File: config.mk
export PLATFORM = ihp-sg13g2
export DESIGN_NAME = posit_window_collector
export DESIGN_NICKNAME = d
export VERILOG_FILES = /design/src/rtl/posit_window_collector.sv
export SDC_FILE = /design/constraint.sdc
export NUM_CORES = 1
export LEC_CHECK = 0
export BUFFER_PORTS_ARGS = -buffer_cell sg13g2_buf_1
export CORE_UTILIZATION = 50
export CTS_CLUSTER_SIZE = 8
export DETAILED_ROUTE_END_ITERATION = 8
export PLACE_DENSITY = 0.74
export SETUP_SLACK_MARGIN = 0.1
export SYNTH_ARGS = -nofsm -noshare
export SYNTH_HDL_FRONTEND = slang
export SYNTH_SLANG_ARGS = --single-unit
File: constraint.sdc
create_clock -name clk -period 1.1 [get_ports clk]
set_input_delay 0.275 -clock clk [delete_from_list [all_inputs] [get_ports clk]]
set_output_delay 0.275 -clock clk [all_outputs]
set_load 0.05 [all_outputs]
File: src/rtl/posit_window_collector.sv
// Collects framed posit accumulator words and queues one {length, final posit}
// result per complete window in a small FIFO for the downstream consumer.
module posit_window_collector #(
    parameter int POSIT_WIDTH = 8,
    parameter int FIFO_DEPTH  = 4,
    parameter int LEN_W       = 8
) (
    input  logic                   clk,
    input  logic                   rst_n,
    input  logic                   rts_i,
    input  logic                   sow_i,
    input  logic                   eow_i,
    input  logic [POSIT_WIDTH-1:0] data_i,
    output logic                   rtr_o,
    output logic                   rts_o,
    output logic [POSIT_WIDTH-1:0] data_o,
    output logic [LEN_W-1:0]       len_o,
    input  logic                   rtr_i,
    output logic                   err_o
);

    localparam int PTR_W = (FIFO_DEPTH > 1) ? $clog2(FIFO_DEPTH) : 1;
    localparam int OCC_W = $clog2(FIFO_DEPTH + 1);
    localparam int ENT_W = LEN_W + POSIT_WIDTH;
    localparam logic [LEN_W-1:0] LEN_MAX  = '1;
    localparam logic [PTR_W-1:0] PTR_LAST = PTR_W'(FIFO_DEPTH - 1);
    localparam logic [OCC_W-1:0] OCC_FULL = OCC_W'(FIFO_DEPTH);

    typedef enum logic {
        IDLE,
        IN_WIN
    } state_t;

    state_t            state_q, state_d;
    logic [LEN_W-1:0]  len_q, len_d, len_word;
    logic [PTR_W-1:0]  wr_q, wr_d, rd_q, rd_d;
    logic [OCC_W-1:0]  occ_q, occ_d;
    logic              rtr_q, rtr_d;
    logic              err_q, err_d;
    logic [ENT_W-1:0]  mem_q [FIFO_DEPTH];
    logic [ENT_W-1:0]  mem_d [FIFO_DEPTH];
    logic              accept, push, pop;

    always_comb begin
        accept   = rts_i && rtr_q;
        pop      = (occ_q != '0) && rtr_i;
        // Length of the window including the word currently presented.
        len_word = sow_i ? LEN_W'(1) : ((len_q == LEN_MAX) ? len_q : len_q + 1'b1);
        push     = accept && eow_i && (sow_i || (state_q == IN_WIN));

        state_d = state_q;
        len_d   = len_q;
        err_d   = err_q;
        if (accept) begin
            if (sow_i) begin
                len_d   = len_word;
                if (state_q == IN_WIN) err_d = 1'b1;
                state_d = eow_i ? IDLE : IN_WIN;
            end else if (state_q == IN_WIN) begin
                len_d = len_word;
                if (eow_i) state_d = IDLE;
            end else begin
                err_d = 1'b1;
            end
        end

        wr_d = wr_q;
        if (push) wr_d = (wr_q == PTR_LAST) ? '0 : wr_q + 1'b1;
        rd_d = rd_q;
        if (pop) rd_d = (rd_q == PTR_LAST) ? '0 : rd_q + 1'b1;

        case ({push, pop})
            2'b10:   occ_d = occ_q + 1'b1;
            2'b01:   occ_d = occ_q - 1'b1;
            default: occ_d = occ_q;
        endcase
        rtr_d = (occ_d < OCC_FULL);

        mem_d = mem_q;
        if (push) mem_d[wr_q] = {len_word, data_i};
    end

    always_ff @(posedge clk or negedge rst_n) begin
        if (!rst_n) begin
            state_q <= IDLE;
            len_q   <= '0;
            wr_q    <= '0;
            rd_q    <= '0;
            occ_q   <= '0;
            rtr_q   <= 1'b0;
            err_q   <= 1'b0;
            mem_q   <= '{default: '0};
        end else begin
            state_q <= state_d;
            len_q   <= len_d;
            wr_q    <= wr_d;
            rd_q    <= rd_d;
            occ_q   <= occ_d;
            rtr_q   <= rtr_d;
            err_q   <= err_d;
            mem_q   <= mem_d;
        end
    end

    assign rtr_o            = rtr_q;
    assign rts_o            = (occ_q != '0);
    assign {len_o, data_o}  = mem_q[rd_q];
    assign err_o            = err_q;

endmodule

==> reports/results.txt, run 1 <==
status - finished with violations
failing checks - max-fanout violations, negative setup slack
CP Launch Type - flip-flop
kind of critical path - flip-flop to primary output
Clock Latency Late Sink - 0.34 ns
Die Ht - 152 um
Top cell by count, worst path - buf_8
starting density of the core - 51.8%
CTS Hold Bufs - 0
worst slack, placed - -0.135 ns
Slew headroom - 90.4%
Least-Margin Pin Slew - 0.240 ns
Metal3 wire length - 5.19 mm
fraction of layout cells with a size suffix above 1 - 25.9%
Hold Path Depth - 2
Hold Path End - mem_q[32]
crit path cell chain - buf_8, mux4_1, buf_8
CTS tree - done
Reg2Reg Depth - 6
crit-path max cell delay - 0.27 ns
gpl congestion - 0.477
Post-Syn Instances - 292
P_leak - 350 nW
final setup TNS - -3.30 ns
Mapped Avg Cell Area - 23.5 sq um
flop2flop setup slack - -0.04 ns
WP buf/inv - 2
tap cell count - 0
die width - 152 um
ys flop type - dfrbpq_1
Synth cell types - 29
min-delay worst type - input port to flip-flop
Via-to-Cell Ratio - 6.40
Tmin final - 1.33 ns
CP max-delay cell - mux4_1
depth of the CTS H-tree - 4
total CTS buffers - 17
Area Growth Syn to Fin - 31.4%
clk_skew - 0.00298 ns
syn_nets - 306
Setup-failing EPs final - 26
Max-Cap Viols - 0
WP depth - 3
largest net degree at the start of global routing - 17
vias in the first global route - 2835
setup repair after global routing missed its margin - yes
final net count - 435
crit path max fanout - 8
period utilisation layout - 121%
CP Capture Type - primary output
max-slew violations - 0
post-detail-place hpwl - 8.33 mm
Yosys reg bits - 82
yosys warns - 1
maximum vdd drop - 17.4 mV
Root Driver - buf_4
first-pass GRT wire length - 18.2 mm
PortBufs - 32
DIE AREA - 23100 sq um
Final ANT Viol Nets - 0
Residual DRC - 0
total routed wirelength - 12.0 mm
pins over their fanout limit - 1
critical hold path startpoint - data_i[0]
fmax - 754 MHz
IO Pins - 33
ANT cells - 0
sequential-to-total area share from yosys stat - 58.6%
Clock Path Buffers - 2
Pre-antenna DRT Iters - 4
PwrDens - 1280 nW/um^2
global route overflow - 0
initial DRC count - 223
Row Count - 30
Wirelength per Cell - 27.7 um
Max Used Layer - Metal5
initial antenna violation count - 0
Cell Area, Synth - 6850 sq um
R2R Path Start - rtr_o
final setup margin - -0.226 ns
Crit path required time - 0.82 ns
routed via count - 2772
clk sinks - 82
delay-heaviest family, CP - multiplexers
CTS clk-pin slew, worst paths - 0.03 ns
worst r2r dst - mem_q[60]
global-route usage over all layers - 6.98%
CP arrival - 1.05 ns
routed length on Metal2 - 6.50 mm
Metal4 routed WL - 237 um
total core area - 13200 sq um
final hold viol count - 0
-- where the power goes --
part           total [W]  switching, W  internal [W]
Sequential       0.00568      0.000367       0.00531
Combinational    0.00389       0.00165       0.00224
Clock            0.00194      0.000801       0.00114
-- worst max path at each step --
stage / startpoint / endpoint / slack [ns]
floorplan: rtr_o / mem_q[50] / 0.08
global placement: rts_i / mem_q[50] / -0.09
detailed placement: rts_i / mem_q[63] / -0.14
CTS: rd_q[0] / len_o[6] / -0.23
global route: rd_q[1] / len_o[5] / -0.30
finish: rd_q[0] / len_o[5] / -0.23
-- metrics by stage --
stage / utilization, % / total power [W] / cells / instance area [sq um] / hold WS, ns
2_1_floorplan: - / 0.00800 / 292 / 6930 / 0.262
3_3_place_gp: 59.1 / 0.00921 / 372 / 7820 / 0.270
3_5_place_dp: 59.1 / 0.00930 / 372 / 7820 / 0.277
4_1_cts: 64.7 / 0.0114 / 416 / 8560 / 0.154
5_1_grt: 68.1 / 0.0120 / 433 / 9000 / 0.136
6_report: 68.1 / 0.0115 / 433 / 9000 / 0.163
-- Yosys cell counts, drive strengths merged, types with 6 or more instances --
library cell,count,area [sq um]
mux2,42,762
o21ai,35,318
nor3,7,85.3
nand3,6,54.4
buf,17,191
mux4,16,610
inv,7,38.1
a21oi,6,54.4
xnor2,6,87.1
nand2,35,254
dfrbpq,82,4020
-- flip-flops by register name, summed over array words and instances, names as in the netlist --
name     count
mem_q       64
len_q        8
occ_q        3
rd_q         2
wr_q         2
err_o        1
rtr_o        1
state_q      1
-- layout make-up --
class                           instances  area (sq um)
Fill cell                             554          4230
Sequential cell                        82          4030
Multi-Input combinational cell        186          2690
Timing Repair Buffer                  127          1780
Clock buffer                           17           392
Clock inverter                         14          76.2
Inverter                                7          39.9
-- cell families after synthesis --
family	after synthesis	share of synthesized area, %
mux	58	20.0
flops	82	58.6
buf+inv	24	3.34
xor+xnor	8	1.70
simple gates	76	10.3
compound gates	44	6.04
-- routing by layer --
layer / vias to the layer above / global-route usage (%)
Metal1: 1419 / -
Metal2: 1305 / 17.4
Metal3: 45 / 11.2
Metal4: 3 / 0
Metal5: - / 0
-- placed cells by master (no fill, tap or decap), types with 7 or more instances in the layout --
cell type	count
dfrbpq_2	8
buf_4	7
buf_2	18
mux2_1	42
o21ai_1	35
inv_1	20
nand2_1	30
buf_1	62
buf_8	52
mux4_1	16
dfrbpq_1	74
-- timing repair --
action / CTS / global route
setup buffers: 13 / 17
pin swaps: 11 / 20
resized for setup: 30 / 44
endpoints found under the setup margin: 74 / 91
Power figures use the tool's default switching activity.
==> inputs of run 2 (changes only) <==
Settings changed: PLACE_DENSITY 0.74 to 0.71.
Clock period 1.1 ns to 1.6 ns, I/O delays scaled along.
==> run 2 against run 1 <==
  * The run ends with max-fanout violations unresolved
  * Critical endpoint is now len_o[2]
  * Non-clock buffer count decreased by 55
  * Critical path depth increased by 1
  * Hold slack improved by 0.12 ns
  * Largest power group unchanged
==> reports/results.txt, run 2 (same netlist as run 1, synthesis figures left out) <==
status - finished with violations
failing checks - max-fanout violations
Largest Register - mem_q
vias in the first global route - 2681
total core area - 13200 sq um
total CTS buffers - 17
Clk pwr share - 17.5%
sequential power share - 51.4%
min-delay worst type - input port to flip-flop
P_leak - 386 nW
Wirelength per Cell - 29.0 um
DIE AREA - 23100 sq um
Root Driver - buf_4
Final ANT Viol Nets - 0
NetSw - 0.00187 W
depth of the CTS H-tree - 4
Post-CTS Setup Repair Bufs - 0
CP arrival - 1.06 ns
maximum vdd drop - 13.7 mV
kind of critical path - flip-flop to primary output
crit path cell chain - buf_8, buf_16, mux4_1, buf_8
Max-Cap Viols - 0
PwrDens - 953 nW/um^2
Top cell by count, worst path - buf_8
Setup-failing EPs final - 0
die width - 152 um
Layout Cells excl Fill - 378
Via-to-Cell Ratio - 6.67
global-route usage over all layers - 6.74%
IO Pins - 33
pins over their fanout limit - 1
number of flip-flops in the largest register - 64
commonest non-fill, non-tap cell in the layout - dfrbpq_1
Area Growth Syn to Fin - 16.8%
Row Count - 30
ANT cells - 0
Slew headroom - 82.6%
multi-input logic area - 2600 sq um
delay-heaviest family, CP - buffers and inverters
tap cell count - 0
area of placed instances - 7370 sq um
Residual DRC - 0
Die Ht - 152 um
Net Sw Frac - 24.5%
final setup TNS - 0 ns
gpl congestion - 0.475
post-detail-place hpwl - 8.22 mm
max-slew violations - 0
clk sinks - 82
Pre-antenna DRT Iters - 4
crit-path max cell delay - 0.24 ns
fmax - 686 MHz
WP buf/inv - 3
CP Launch Type - flip-flop
routed via count - 2521
CTS tree - done
Clock Latency Late Sink - 0.34 ns
Comb power frac - 31.1%
final net count - 380
crit path max fanout - 4
storage element area - 4020 sq um
largest net degree at the start of global routing - 17
Tmin final - 1.46 ns
Clock Path Buffers - 2
Least-Margin Pin Slew - 0.435 ns
initial antenna violation count - 0
total routed wirelength - 11.0 mm
final hold viol count - 0
dpl cells - 347
starting density of the core - 51.8%
PortBufs - 32
cell internal pwr - 0.00576 W
Crit path required time - 1.20 ns
global route overflow - 0
first-pass GRT wire length - 17.7 mm
period utilisation layout - 91.1%
commonest cells after routing, fill and taps aside - dfrbpq_1, mux2_1, buf_1
post-route cell area - 8000 sq um
CP max-delay cell - mux4_1
setup repair after global routing missed its margin - yes
final hold slack - 0.282 ns
CTS clk-pin slew, worst paths - 0.03 ns
CP Capture Type - primary output
fraction of layout cells with a size suffix above 1 - 15.1%
total power - 0.00763 W
clk_skew - 0.00583 ns
largest registers - mem_q (64), len_q (8), occ_q (3)
initial DRC count - 113
Fill cells - 644
CTS Hold Bufs - 0
==> run 2: cell types whose count changed in the layout (fill, tap and decap cells not counted), sizes merged <==
cell,delta
buf,-55
==> run 2: worst reg2reg max path: cells and delay by family, from the launching register on <==
family	cells	stage delay [ns]
AND/OR/NAND/NOR	2	0.49
buffers and inverters	1	0.19
multiplexers	1	0.17
flip-flops	1	0.21
==> run 2: repair_timing <==
| action | CTS | global route |
|---|---|---|
| pin swaps | 0 | 0 |
| setup endpoints to repair | 15 | 15 |
| gates cloned | 0 | 0 |
| endpoints found under the hold margin | 0 | 0 |
| resized for setup | 19 | 10 |
==> run 2: final cells by class <==
| cell class | count | area share, % |
|---|---|---|
| multi-input cells | 186 | 32.5 |
| clock buffers | 17 | 4.90 |
| repair buffers | 72 | 10.9 |
| clock inverters | 14 | 0.952 |
| flip-flops and latches | 82 | 50.2 |
| inverters | 7 | 0.476 |
==> run 2: worst paths after layout <==
check                      startpoint   endpoint  slack, ns  depth (start not counted)
max                           rd_q[0]   len_o[2]       0.14                          4
max reg2reg                     rtr_o  mem_q[48]       0.42                          4
min                             rts_i    state_q       0.28                          3
min reg2reg                 mem_q[63]  mem_q[63]       0.28                          2
max in group asynchronous       rst_n  mem_q[46]       0.65                          4
min in group asynchronous       rst_n  mem_q[17]       0.43                          1
==> run 2: power groups by stage <==
stage	Combinational [W]	Clock (W)	Sequential, W
detailed placement	0.00222	0	0.00394
floorplan	0.00157	0	0.00384
global route	0.00250	0.00144	0.00398
finish	0.00237	0.00133	0.00392
global placement	0.00218	0	0.00393
CTS	0.00230	0.00135	0.00392
==> run 2: per-layer routing <==
metal   vias to the layer above  wire length [um]  share of wire, %  global-route usage [%]
Metal5                        -                 0                 0                       0
Metal4                        0               207               1.9                       0
Metal3                       32              5020                46                    11.0
Metal2                     1193              5720                52                    16.7
Metal1                     1296                 -                 -                       -
==> run 2: per-stage QoR <==
step	utilization, %	setup slack (ns)
global placement	55.7	0.154
floorplan	-	0.273
CTS	59.9	0.0778
detailed placement	55.7	0.147
finish	60.5	0.142
global route	60.5	0.0813
